==> config.mk <==
export PLATFORM = asap7
export DESIGN_NAME = bip_program_loader_flat
export DESIGN_NICKNAME = d
export VERILOG_FILES = /design/src/rtl/bip_program_loader_if.sv /design/src/rtl/bip_program_loader.sv /design/src/flat_wrapper.sv
export SDC_FILE = /design/constraint.sdc
export NUM_CORES = 1
export LEC_CHECK = 0
export ABC_AREA = 1
export BUFFER_PORTS_ARGS = -buffer_cell BUFx2_ASAP7_75t_R
export CAP_MARGIN = 15
export CORE_MARGIN = 3
export CORE_UTILIZATION = 29
export CORNER = BC
export DETAILED_ROUTE_END_ITERATION = 16
export PLACE_DENSITY = 0.49
export SLEW_MARGIN = 0
export SYNTH_ARGS = -nofsm -noshare
export SYNTH_HDL_FRONTEND = slang
export SYNTH_SLANG_ARGS = --single-unit
==> constraint.sdc <==
# times in ps, capacitances in fF
create_clock -name i_clk -period 227 [get_ports i_clk]
set_clock_uncertainty 20 [all_clocks]
set_input_delay 45.4 -clock i_clk [delete_from_list [all_inputs] [get_ports i_clk]]
set_output_delay 45.4 -clock i_clk [all_outputs]
set_load 5 [all_outputs]
==> src/rtl/bip_program_loader_if.sv <==
// Byte-stream input and program-memory write bus of the BIP program loader.
// The loader drives through the master modport; the UART/memory side uses slave.
interface bip_program_loader_if #(
  parameter int unsigned NB_ADDR  = 11,
  parameter int unsigned NB_BYTE  = 8,
  parameter int unsigned NB_INSTR = 16
);

  logic [NB_BYTE-1:0]  i_rx_data;
  logic                i_rx_done;
  logic                o_pm_wr_en;
  logic [NB_ADDR-1:0]  o_pm_addr;
  logic [NB_INSTR-1:0] o_pm_data;

  modport master (
    input  i_rx_data,
    input  i_rx_done,
    output o_pm_wr_en,
    output o_pm_addr,
    output o_pm_data
  );

  modport slave (
    output i_rx_data,
    output i_rx_done,
    input  o_pm_wr_en,
    input  o_pm_addr,
    input  o_pm_data
  );

endinterface

==> src/rtl/bip_program_loader.sv <==
// Boots the BIP CPU: packs UART byte pairs into instruction words, writes them
// to program memory, then releases the CPU and reports when it halts.
module bip_program_loader #(
  parameter int unsigned NB_OPCODE   = 5,
  parameter int unsigned NB_OPERANDO = 11,
  parameter int unsigned NB_ADDR     = 11,
  parameter int unsigned NB_BYTE     = 8,
  parameter int unsigned NB_INSTR    = 16
) (
  input  logic                 i_clk,
  input  logic                 i_rst,
  bip_program_loader_if.master bus,
  input  logic                 i_cpu_halt,
  input  logic                 i_restart,
  output logic                 o_cpu_rst,
  output logic                 o_cpu_en,
  output logic                 o_done,
  output logic                 o_overrun,
  output logic [NB_ADDR:0]     o_word_count
);

  localparam logic [NB_ADDR-1:0] LAST_ADDR = '1;

  // The opcode occupies the top of the instruction, i.e. the top of the hi byte.
  if ((NB_INSTR != NB_OPCODE + NB_OPERANDO) || (NB_INSTR != 2 * NB_BYTE) ||
      (NB_OPCODE > NB_BYTE)) begin : g_bad_widths
    $error("bip_program_loader: inconsistent instruction field widths");
  end

  typedef enum logic [2:0] {
    ST_WAIT_HI,
    ST_WAIT_LO,
    ST_WRITE,
    ST_RUN,
    ST_HALTED
  } state_e;

  state_e              state_q, state_d;
  logic [NB_BYTE-1:0]  hi_q, hi_d;
  logic [NB_ADDR-1:0]  addr_q, addr_d;
  logic [NB_ADDR:0]    count_q, count_d;
  logic                pm_wr_en_q, pm_wr_en_d;
  logic [NB_ADDR-1:0]  pm_addr_q, pm_addr_d;
  logic [NB_INSTR-1:0] pm_data_q, pm_data_d;
  logic                cpu_rst_q, cpu_rst_d;
  logic                cpu_en_q, cpu_en_d;
  logic                done_q, done_d;
  logic                overrun_q, overrun_d;

  logic                is_hlt_c;
  logic                restart_take_c;
  logic                rx_blocked_c;

  assign is_hlt_c       = (hi_q[NB_BYTE-1 -: NB_OPCODE] == '0);
  assign restart_take_c = (state_q == ST_HALTED) && i_restart;
  assign rx_blocked_c   = (state_q == ST_WRITE) || (state_q == ST_RUN) ||
                          (state_q == ST_HALTED);

  // State register
  always_ff @(posedge i_clk) begin
    if (!i_rst) begin
      state_q <= ST_WAIT_HI;
    end else begin
      state_q <= state_d;
    end
  end

  // Next-state logic
  always_comb begin
    state_d = state_q;
    case (state_q)
      ST_WAIT_HI: if (bus.i_rx_done) state_d = ST_WAIT_LO;
      ST_WAIT_LO: if (bus.i_rx_done) state_d = ST_WRITE;
      ST_WRITE: begin
        if (is_hlt_c || (addr_q == LAST_ADDR)) state_d = ST_RUN;
        else                                   state_d = ST_WAIT_HI;
      end
      ST_RUN:     if (i_cpu_halt) state_d = ST_HALTED;
      ST_HALTED:  if (i_restart)  state_d = ST_WAIT_HI;
      default:    state_d = ST_WAIT_HI;
    endcase
  end

  // Datapath and output next values; outputs are decoded from the next state
  // so they line up with the state they belong to.
  always_comb begin
    hi_d       = hi_q;
    addr_d     = addr_q;
    count_d    = count_q;
    pm_addr_d  = pm_addr_q;
    pm_data_d  = pm_data_q;
    overrun_d  = overrun_q;
    pm_wr_en_d = (state_d == ST_WRITE);
    cpu_rst_d  = (state_d == ST_RUN) || (state_d == ST_HALTED);
    cpu_en_d   = (state_d == ST_RUN);
    done_d     = (state_d == ST_HALTED);

    if ((state_q == ST_WAIT_HI) && bus.i_rx_done) begin
      hi_d = bus.i_rx_data;
    end

    // The low byte of the write-data register doubles as the lo byte latch.
    if ((state_q == ST_WAIT_LO) && bus.i_rx_done) begin
      pm_addr_d = addr_q;
      pm_data_d = {hi_q, bus.i_rx_data};
      count_d   = count_q + (NB_ADDR+1)'(1);
    end

    if ((state_q == ST_WRITE) && (state_d == ST_WAIT_HI)) begin
      addr_d = addr_q + NB_ADDR'(1);
    end

    if (bus.i_rx_done && rx_blocked_c) begin
      overrun_d = 1'b1;
    end

    // Restart clears after the overrun set so a coincident byte ends cleared.
    if (restart_take_c) begin
      addr_d    = '0;
      count_d   = '0;
      overrun_d = 1'b0;
    end
  end

  always_ff @(posedge i_clk) begin
    if (!i_rst) begin
      hi_q       <= '0;
      addr_q     <= '0;
      count_q    <= '0;
      pm_wr_en_q <= 1'b0;
      pm_addr_q  <= '0;
      pm_data_q  <= '0;
      cpu_rst_q  <= 1'b0;
      cpu_en_q   <= 1'b0;
      done_q     <= 1'b0;
      overrun_q  <= 1'b0;
    end else begin
      hi_q       <= hi_d;
      addr_q     <= addr_d;
      count_q    <= count_d;
      pm_wr_en_q <= pm_wr_en_d;
      pm_addr_q  <= pm_addr_d;
      pm_data_q  <= pm_data_d;
      cpu_rst_q  <= cpu_rst_d;
      cpu_en_q   <= cpu_en_d;
      done_q     <= done_d;
      overrun_q  <= overrun_d;
    end
  end

  assign bus.o_pm_wr_en = pm_wr_en_q;
  assign bus.o_pm_addr  = pm_addr_q;
  assign bus.o_pm_data  = pm_data_q;
  assign o_cpu_rst      = cpu_rst_q;
  assign o_cpu_en       = cpu_en_q;
  assign o_done         = done_q;
  assign o_overrun      = overrun_q;
  assign o_word_count   = count_q;

endmodule

==> src/flat_wrapper.sv <==
// flat-port wrapper written by rule: the top's interface ports become plain ports
module bip_program_loader_flat 
#(
  parameter int unsigned NB_OPCODE   = 5,
  parameter int unsigned NB_OPERANDO = 11,
  parameter int unsigned NB_ADDR     = 11,
  parameter int unsigned NB_BYTE     = 8,
  parameter int unsigned NB_INSTR    = 16
)
  (i_clk, i_rst, i_cpu_halt, i_restart, o_cpu_rst, o_cpu_en, o_done, o_overrun, o_word_count, bus_i_rx_data, bus_i_rx_done, bus_o_pm_wr_en, bus_o_pm_addr, bus_o_pm_data);
  bip_program_loader_if #(.NB_ADDR(NB_ADDR), .NB_BYTE(NB_BYTE), .NB_INSTR(NB_INSTR)) bus_i ();
  input  logic i_clk;
  input  logic i_rst;
  input  logic i_cpu_halt;
  input  logic i_restart;
  output logic o_cpu_rst;
  output logic o_cpu_en;
  output logic o_done;
  output logic o_overrun;
  output logic [NB_ADDR:0] o_word_count;
  input wire logic [$bits(bus_i.i_rx_data)-1:0] bus_i_rx_data;
  input wire logic [$bits(bus_i.i_rx_done)-1:0] bus_i_rx_done;
  output wire logic [$bits(bus_i.o_pm_wr_en)-1:0] bus_o_pm_wr_en;
  output wire logic [$bits(bus_i.o_pm_addr)-1:0] bus_o_pm_addr;
  output wire logic [$bits(bus_i.o_pm_data)-1:0] bus_o_pm_data;
  assign bus_i.i_rx_data = bus_i_rx_data;
  assign bus_i.i_rx_done = bus_i_rx_done;
  assign bus_o_pm_wr_en = bus_i.o_pm_wr_en;
  assign bus_o_pm_addr = bus_i.o_pm_addr;
  assign bus_o_pm_data = bus_i.o_pm_data;
  bip_program_loader #(.NB_OPCODE(NB_OPCODE), .NB_OPERANDO(NB_OPERANDO), .NB_ADDR(NB_ADDR), .NB_BYTE(NB_BYTE), .NB_INSTR(NB_INSTR)) u_core (.i_clk(i_clk), .i_rst(i_rst), .bus(bus_i), .i_cpu_halt(i_cpu_halt), .i_restart(i_restart), .o_cpu_rst(o_cpu_rst), .o_cpu_en(o_cpu_en), .o_done(o_done), .o_overrun(o_overrun), .o_word_count(o_word_count));
endmodule
==> flow_metrics.py, run 1 <==
metrics = {
    "run_status": {
        "status": "finished clean",
    },
    "place": {
        "io_buffers": 56,
        "globalplace.congestion": 0.516,
        "hpwl_um": 721,
        "pre_cts_slack_ps": 10.8,
    },
    "route": {
        "via_count": 2933,
        "first_pass_iters": 2,
        "wl_per_cell_um": 1.82,
        "post_drt_via_cell_ratio": 5.66,
        "totalWireLength_um": 944,
        "drc": 0,
        "antenna_left": 0,
        "drtIter0Drc": 28,
    },
    "finish": {
        "drive_gt1_share_pct": 42.3,
        "diodes": 0,
        "fin_util_pct": 36.2,
        "syn_to_final_growth_pct": 20.9,
        "finalNetCount": 436,
        "fillCellCount": 731,
    },
    "min_path": {
        "hold_path_class": "in -> reg",
    },
    "global_route": {
        "grt-ovfl-total": 0,
        "grt_max_degree": 32,
        "groute.usage.overall_pct": 3.47,
        "grt_pass1_vias": 2919,
        "grt_pass1_wl_um": 1490,
    },
    "clock_tree": {
        "cts_tree": "built",
        "clock_sinks": 65,
        "h-tree-depth": 3,
        "cts_max_path_buffers": 2,
        "cts_made_buffers": 9,
        "path_clk_slew_ps": 18,
        "clk_latency_ps": 48,
        "clockRootBuffer": "BUFx4",
    },
    "timing": {
        "worstMarginPinSlew_ps": 81.6,
        "worst_slack_ps": 10.7,
        "slew_viol_final": 0,
        "maxSlewHeadroom_pct": 74.5,
        "setup_viol": 0,
        "period_share_pct": 95.3,
        "fmax_mhz": 4620,
        "setup_tns_ps": 0,
        "rsz0062_at_grt": "no",
        "fin_crit_ps": 216,
        "hold_violations": 0,
    },
    "worst_setup_path": {
        "crit_path_end_kind": "output pin",
        "critPathLaunch": "u_core.o_word_count[5]",
        "crit_fanout": 5,
        "reg2regPathDepth": 9,
        "rr_startpoint": "u_core.addr_q[2]",
        "r2r_slack_ps": 13,
        "cp.arrival_ps": 151,
        "crit_type": "reg -> out",
        "critical_path.endpoint": "o_word_count[5]",
        "worstPathRequired_ps": 162,
        "r2r_end": "u_core.addr_q[0]",
        "cp-start-kind": "flop",
    },
    "power": {
        "power.leakage_uw": 0.0339,
        "vdd_ir_drop_max_uv": 3840,
        "powerDensity_mw_per_mm2": 19800,
    },
    "synthesis": {
        "ys_seq_area_share_pct": 41.9,
        "synthCells": 351,
        "ys_types": 33,
        "netlist_top_cells_count": "68 x INVx1, 65 x DFFHQNx1, 53 x OA21x2, 36 x NAND2x1, 18 x AOI21x1",
        "synth_top_area_cell": "DFFHQNx1",
        "synthTopCellsByArea": "DFFHQNx1 42%, OA21x2 12%, NAND2x1 7.0%",
        "syn-num-nets": 364,
        "syn_area_sq_um": 45.2,
        "ys_ff_latch": 65,
        "syn_avg_cell_area_sq_um": 0.129,
        "yosys.cell_count.top_type": "INVx1",
        "synth_ff_type": "DFFHQNx1",
        "synthArstFlopShare_pct": 0,
        "synth_warnings": 1,
        "synth.top_cell.area_share_pct": 41.9,
    },
    "floorplan": {
        "core.rowCount": 45,
        "die_h_um": 18.5,
        "core_area_sq_um": 151,
        "die_area_sq_um": 342,
        "initial_core_util_pct": 30.0,
        "fp.dieW_um": 18.5,
        "io_pins": 57,
    },
    "flow_run": {
        "maxCapViolCount": 0,
    },
}
## registers in the layout (all words and copies together) (netlist names)
| signal | count |
|---|---|
| u_core.o_cpu_rst | 1 |
| u_core.o_word_count | 12 |
| u_core.bus.o_pm_addr | 11 |
| u_core.o_overrun | 1 |
| u_core.hi_q | 8 |
| u_core.o_cpu_en | 1 |
| u_core.state_q | 3 |
| u_core.addr_q | 11 |
| u_core.bus.o_pm_data | 16 |
| u_core.bus.o_pm_wr_en | 1 |
## metrics by stage
step / area, sq um / instances / power, uW / hold slack [ps]
6_report: 54.7 / 518 / 1080 / 4.20
5_1_grt: 54.7 / 518 / 1120 / 1.43
4_1_cts: 54.7 / 518 / 1090 / 2.13
3_5_place_dp: 51.7 / 494 / 661 / 16.3
3_3_place_gp: 51.7 / 494 / 660 / 16.1
2_1_floorplan: 45.2 / 351 / 624 / 15.1
## final cells by class
class | instances | area, sq um | share of cell area, %
clock buffer | 13 | 2.14 | 3.92
clock inverter | 3 | 0.277 | 0.507
inverter | 76 | 3.65 | 6.66
multi-input combinational | 195 | 21.3 | 38.9
sequential | 65 | 19.0 | 34.7
tap | 90 | 2.62 | 4.80
timing repair buffer | 76 | 5.77 | 10.6
## logic make-up (layout without fill, tap and decap cells)
kind of cell	after synthesis	after routing	synth area share, %
AOI/OAI and AO/OA	97	97	22.8
and+or+nand+nor	91	91	21.8
buffers and inverters	91	168	11.1
DFF	65	65	41.9
xor gates and xnor gates	7	7	2.48
## worst min path at each step
stage	start	end	slack [ps]	cells past startpoint
after global routing	bus_i_rx_data[1]	u_core.bus.o_pm_data[1]	1	3
after CTS	bus_i_rx_data[1]	u_core.bus.o_pm_data[1]	2	3
final	bus_i_rx_data[4]	u_core.bus.o_pm_data[4]	4	3
after global placement	u_core.bus.o_pm_data[9]	u_core.bus.o_pm_data[9]	16	1
after detailed placement	u_core.bus.o_pm_addr[0]	u_core.bus.o_pm_addr[0]	16	1
after floorplan	u_core.bus.o_pm_addr[0]	u_core.bus.o_pm_addr[0]	15	1
## placed cells by master (no fill, tap or decap), types with 3 or more instances in the layout
cell / instances
OA21x2: 53
NOR2x1: 16
BUFx4: 9
NAND2x1: 36
AOI21x1: 18
DFFHQNx1: 65
XOR2x2: 7
INVx2: 5
BUFx3: 11
NAND3x2: 3
OAI21x1: 10
INVx1: 68
BUFx2: 64
NAND3x1: 4
AND3x1: 12
NOR2x2: 6
AO21x1: 10
OA211x2: 4
## layer usage
layer | routed length, um | GRT usage, % | up-vias | part of all wire (%)
M5 | 48 | 1.56 | 0 | 5.1
M3 | 399 | 6.06 | 95 | 42
M2 | 403 | 7.26 | 1552 | 43
M4 | 92 | 2.25 | 44 | 9.7
M6 | 0 | 0 | 0 | 0
M7 | 0 | 0 | - | 0
M1 | - | - | 1242 | -
## power breakdown
part | switching (uW) | leakage [uW] | internal, uW | total [uW]
combinational | 97.0 | 0.0212 | 72.1 | 169
sequential | 11.9 | 0.0106 | 464 | 476
clock | 179 | 0.00213 | 261 | 439
## critical path, cell delays in order, from the launching register on
cell,delay [ps]
DFFHQNx1,58
INVx1,21
BUFx2,24
## repair_timing
action                    4_1_cts  5_1_grt
setup buffers                   0        0
hold endpoints to repair       11        0
gates resized for setup         0        0
hold buffers                    8        0
Note: power is estimated with default switching activity, not from simulation.
==> run 2, diff against run 1 <==
PLACE_DENSITY = unset   (was 0.49)
PLACE_DENSITY_LB_ADDON = 0.25   (was unset)
==> run 2 against run 1 <==
Net effect: register-to-register slack got worse by 4 ps; routed wire length decreased by 2.8%; sequential power about the same; final area increased by 1.0%; setup slack lost 1.5 ps; global-route usage about the same; core utilization is 0.38 points higher; via count decreased by 1.4%; clock power up 22%; non-clock buffer count unchanged; critical path type is now reg -> reg; critical endpoint is now u_core.addr_q[6].
==> flow_metrics.py, run 2 (synthesis results as in run 1) <==
metrics = {
    "run_status": {
        "status": "finished clean",
    },
    "route": {
        "wl_m2_um": 392,
        "m4RoutedLength_um": 86,
        "route.m3.wl_um": 400,
        "antenna_left": 0,
        "drc": 0,
        "highest_layer": "M5",
        "first_pass_iters": 4,
        "via_count": 2891,
        "post_drt_via_cell_ratio": 5.58,
        "drtIter0Drc": 27,
        "wl_per_cell_um": 1.77,
        "totalWireLength_um": 918,
    },
    "finish": {
        "largest_reg_flops": 16,
        "diodes": 0,
        "syn_to_final_growth_pct": 22.2,
        "register_area_sq_um": 19.0,
        "finalNetCount": 436,
        "final_cell_mix": "68 x INVx1, 65 x DFFHQNx1, 64 x BUFx2",
        "fillCellCount": 751,
        "drive_gt1_share_pct": 42.3,
        "final_common_cell": "INVx1",
        "multi_input_area_sq_um": 21.3,
    },
    "clock_tree": {
        "cts_made_buffers": 9,
        "clockRootBuffer": "BUFx4",
        "cts_tree": "built",
        "clk_latency_ps": 47,
        "h-tree-depth": 3,
        "cts_max_path_buffers": 2,
        "path_clk_slew_ps": 18,
        "postCtsHoldBufs": 8,
        "clock_sinks": 65,
        "post_cts_resized": 0,
        "post-cts-setup-buffers": 0,
    },
    "global_route": {
        "grt-ovfl-total": 0,
        "grt_pass1_wl_um": 1470,
        "grt_pass1_vias": 2849,
        "grt_max_degree": 32,
        "groute.usage.overall_pct": 3.43,
    },
    "timing": {
        "period_share_pct": 95.9,
        "fmax_mhz": 4590,
        "hold_violations": 0,
        "slew_viol_final": 0,
        "fin_crit_ps": 218,
        "rsz0062_at_grt": "no",
        "fin_hold_ws_ps": 4.72,
        "maxSlewHeadroom_pct": 75.6,
        "worstMarginPinSlew_ps": 78.2,
        "setup_tns_ps": 0,
        "setup_viol": 0,
    },
    "worst_setup_path": {
        "crit_type": "reg -> reg",
        "cp-start-kind": "flop",
        "cp.arrival_ps": 237,
        "crit_path_end_kind": "flop",
        "path_cells": "INVx2 > NAND3x2 > NOR2x2 > INVx2 > AND2x4 > AND4x1 > AOI21x1 > NOR2x2",
        "cpPeakStageDelay_ps": 48,
        "crit_slowest_cell": "DFFHQNx1",
        "crit_fanout": 7,
        "worstPathRequired_ps": 246,
    },
    "place": {
        "globalplace.congestion": 0.507,
        "io_buffers": 56,
        "hpwl_um": 707,
    },
    "power": {
        "vdd_ir_drop_max_uv": 4720,
        "power.leakage_uw": 0.0346,
        "powerDensity_mw_per_mm2": 21400,
    },
    "floorplan": {
        "die_area_sq_um": 342,
        "die_h_um": 18.5,
        "core_area_sq_um": 151,
        "fp.dieW_um": 18.5,
        "core.rowCount": 45,
        "io_pins": 57,
        "initial_core_util_pct": 30.0,
    },
    "flow_run": {
        "maxCapViolCount": 0,
    },
    "min_path": {
        "hold_path_class": "in -> reg",
    },
}
[run 2: cell count changes in the layout (fill, tap and decap cells not counted), sizes merged]
| cell | change |
|---|---|
| BUF | +2 |
| INV | -2 |
[run 2: path summary, 6_finish.rpt]
path / startpoint / to / slack, ps / depth (start not counted)
max: u_core.state_q[0] / u_core.addr_q[6] / 9 / 8
min: bus_i_rx_data[0] / u_core.bus.o_pm_data[0] / 5 / 3
max reg2reg: u_core.state_q[0] / u_core.addr_q[6] / 9 / 8
min reg2reg: u_core.bus.o_pm_data[9] / u_core.bus.o_pm_data[9] / 16 / 1
[run 2: power breakdown]
group	internal, uW	switching [uW]	total (uW)
combinational	71.6	96.3	168
clock	362	175	537
sequential	464	11.8	476
total	898	283	1180
[run 2: cell type report]
type,count,share of cell area (%)
repair buffers,76,10.3
well taps,90,4.75
flip-flops and latches,65,34.3
clock buffers,15,5.30
multi-input cells,195,38.5
inverters,76,6.60
clock inverters,1,0.211
[run 2: layer usage]
layer	vias up	GRT usage (%)
M4	31	2.23
M6	0	0
M7	-	0
M3	97	6.06
M1	1243	-
M5	0	1.24
M2	1520	7.30
[run 2: worst max-delay path, delay by kind of cell, from the launching register on]
kind | cells | cell delay (ps)
and+or+nand+nor | 5 | 100
buffers and inverters | 2 | 23
DFF | 1 | 48
AOI/OAI and AO/OA | 1 | 16
[run 2: per-stage QoR]
| step | power, uW | cells | util [%] | cell area, sq um | setup slack (ps) |
|---|---|---|---|---|---|
| after global placement | 659 | 494 | 34.2 | 51.6 | 6.25 |
| after CTS | 1190 | 518 | 36.6 | 55.3 | 8.92 |
| final | 1180 | 518 | 36.6 | 55.3 | 9.23 |
| after global routing | 1210 | 518 | 36.6 | 55.3 | 0.519 |
| after floorplan | 624 | 351 | - | 45.2 | 10.6 |
| after detailed placement | 659 | 494 | 34.2 | 51.6 | 6.49 |
==> run 3, diff against run 2 <==
BUFFER_PORTS_ARGS = -buffer_cell BUFx4_ASAP7_75t_R   (was -buffer_cell BUFx2_ASAP7_75t_R)
==> run 3 against run 2 <==
Net effect: setup slack better by 0.91 ps; final area grew 2.5%; first-iteration DRC count grew 26%; combinational power is 8% higher; cell count is 0.19% higher; non-clock buffer count grew 1; clock-buffer cell count shrank 1; register-to-register slack hardly changed; clock power down 11%; critical path depth decreased by 6; core utilization increased by 0.93 points; hold slack better by 4.4 ps.
==> flow_metrics.py, run 3 (synthesis results as in run 1) <==
metrics = {
    "clock_tree": {
        "post_cts_resized": 0,
        "cts_made_buffers": 9,
        "clockRootBuffer": "BUFx4",
        "clock_sinks": 65,
        "cts_max_path_buffers": 2,
        "clk_latency_ps": 48,
        "path_clk_slew_ps": 19,
        "h-tree-depth": 3,
        "cts_tree": "built",
    },
    "timing": {
        "rsz0062_at_grt": "no",
        "setup_tns_ps": 0,
        "fin_crit_ps": 217,
        "fmax_mhz": 4610,
        "worstMarginPinSlew_ps": 70.1,
        "fin_hold_ws_ps": 9.07,
        "slew_viol_final": 0,
        "setup_viol": 0,
        "worst_slack_ps": 10.1,
        "period_share_pct": 95.5,
        "hold_violations": 0,
        "maxSlewHeadroom_pct": 78.1,
    },
    "finish": {
        "final_cell_mix": "68 x INVx1, 65 x BUFx4, 65 x DFFHQNx1",
        "largest_reg_flops": 16,
        "finalNetCount": 437,
        "syn_to_final_growth_pct": 25.3,
        "final_common_cell": "INVx1",
        "drive_gt1_share_pct": 42.4,
        "final-instance-count-excl-fill": 519,
        "diodes": 0,
    },
    "floorplan": {
        "io_pins": 57,
        "die_area_sq_um": 342,
        "core.rowCount": 45,
        "core_area_sq_um": 151,
        "die_h_um": 18.5,
        "fp.dieW_um": 18.5,
        "initial_core_util_pct": 30.0,
    },
    "global_route": {
        "grt_max_degree": 32,
        "grt_pass1_wl_um": 1440,
        "grt_pass1_vias": 2824,
        "grt-ovfl-total": 0,
        "groute.usage.overall_pct": 3.32,
    },
    "power": {
        "vdd_ir_drop_max_uv": 5000,
        "powerDensity_mw_per_mm2": 20000,
        "power.leakage_uw": 0.0362,
        "finalPower_uw": 1130,
    },
    "route": {
        "m4RoutedLength_um": 92,
        "post_drt_via_cell_ratio": 5.56,
        "antenna_left": 0,
        "totalWireLength_um": 900,
        "wl_per_cell_um": 1.73,
        "via_count": 2888,
        "first_pass_iters": 4,
        "drtIter0Drc": 34,
        "route.m3.wl_um": 392,
        "wl_m2_um": 376,
        "drc": 0,
    },
    "worst_setup_path": {
        "crit_type": "reg -> out",
        "crit_fanout": 5,
        "cp-start-kind": "flop",
        "cp.arrival_ps": 151,
        "crit_path_end_kind": "output pin",
        "worstPathRequired_ps": 162,
    },
    "flow_run": {
        "maxCapViolCount": 0,
    },
    "place": {
        "io_buffers": 56,
        "pre_cts_slack_ps": 4.46,
        "dp_cells": 495,
        "hpwl_um": 706,
        "globalplace.congestion": 0.514,
    },
    "run_status": {
        "status": "finished clean",
    },
    "min_path": {
        "hold_path_class": "in -> reg",
    },
}
run 3: changes by cell type in the layout (fill, tap and decap cells not counted), sizes merged:
cell / previous run / this run
INV: 77 / 78
run 3: routing by layer:
layer | part of all wire [%] | track usage (%) | up-vias
M6 | 0 | 0 | 0
M4 | 10 | 2.27 | 35
M7 | 0 | 0 | -
M3 | 44 | 5.95 | 97
M5 | 4.3 | 1.28 | 0
M1 | - | - | 1244
M2 | 42 | 6.85 | 1512
run 3: critical path, cell delays in order, from the launching register on:
cell,delay [ps]
DFFHQNx1,58
INVx1,20
BUFx4,26
run 3: where the power goes:
group | switching [uW] | internal (uW)
Combinational | 96.1 | 84.5
Clock | 179 | 298
Sequential | 12.1 | 464
Total | 287 | 846
run 3: what timing repair did:
action | in CTS | in global routing
setup buffers | 0 | 0
hold buffers | 8 | 0
hold endpoints to repair | 8 | 0
run 3: final timing paths:
| path | depth (start not counted) | startpoint | slack, ps | end |
|---|---|---|---|---|
| worst max register to register | 8 | u_core.state_q[0] | 11 | u_core.addr_q[6] |
| worst max-delay path | 2 | u_core.o_word_count[5] | 10 | o_word_count[5] |
| worst min-delay path | 3 | bus_i_rx_data[0] | 9 | u_core.bus.o_pm_data[0] |
| worst min register to register | 1 | u_core.addr_q[10] | 16 | u_core.addr_q[10] |
run 3: stage by stage:
stage,area [sq um],util [%]
5_1_grt,56.7,37.5
3_3_place_gp,53.4,35.4
3_5_place_dp,53.4,35.4
2_1_floorplan,45.2,-
6_report,56.7,37.5
4_1_cts,56.7,37.5
run 3: area by class of cell:
cell class / count / area (sq um)
fill: 728 / 94.2
multi-input combinational: 195 / 21.3
sequential: 65 / 19.0
timing repair buffer: 77 / 7.49
inverter: 76 / 3.65
tap: 90 / 2.62
clock buffer: 14 / 2.46
clock inverter: 2 / 0.204
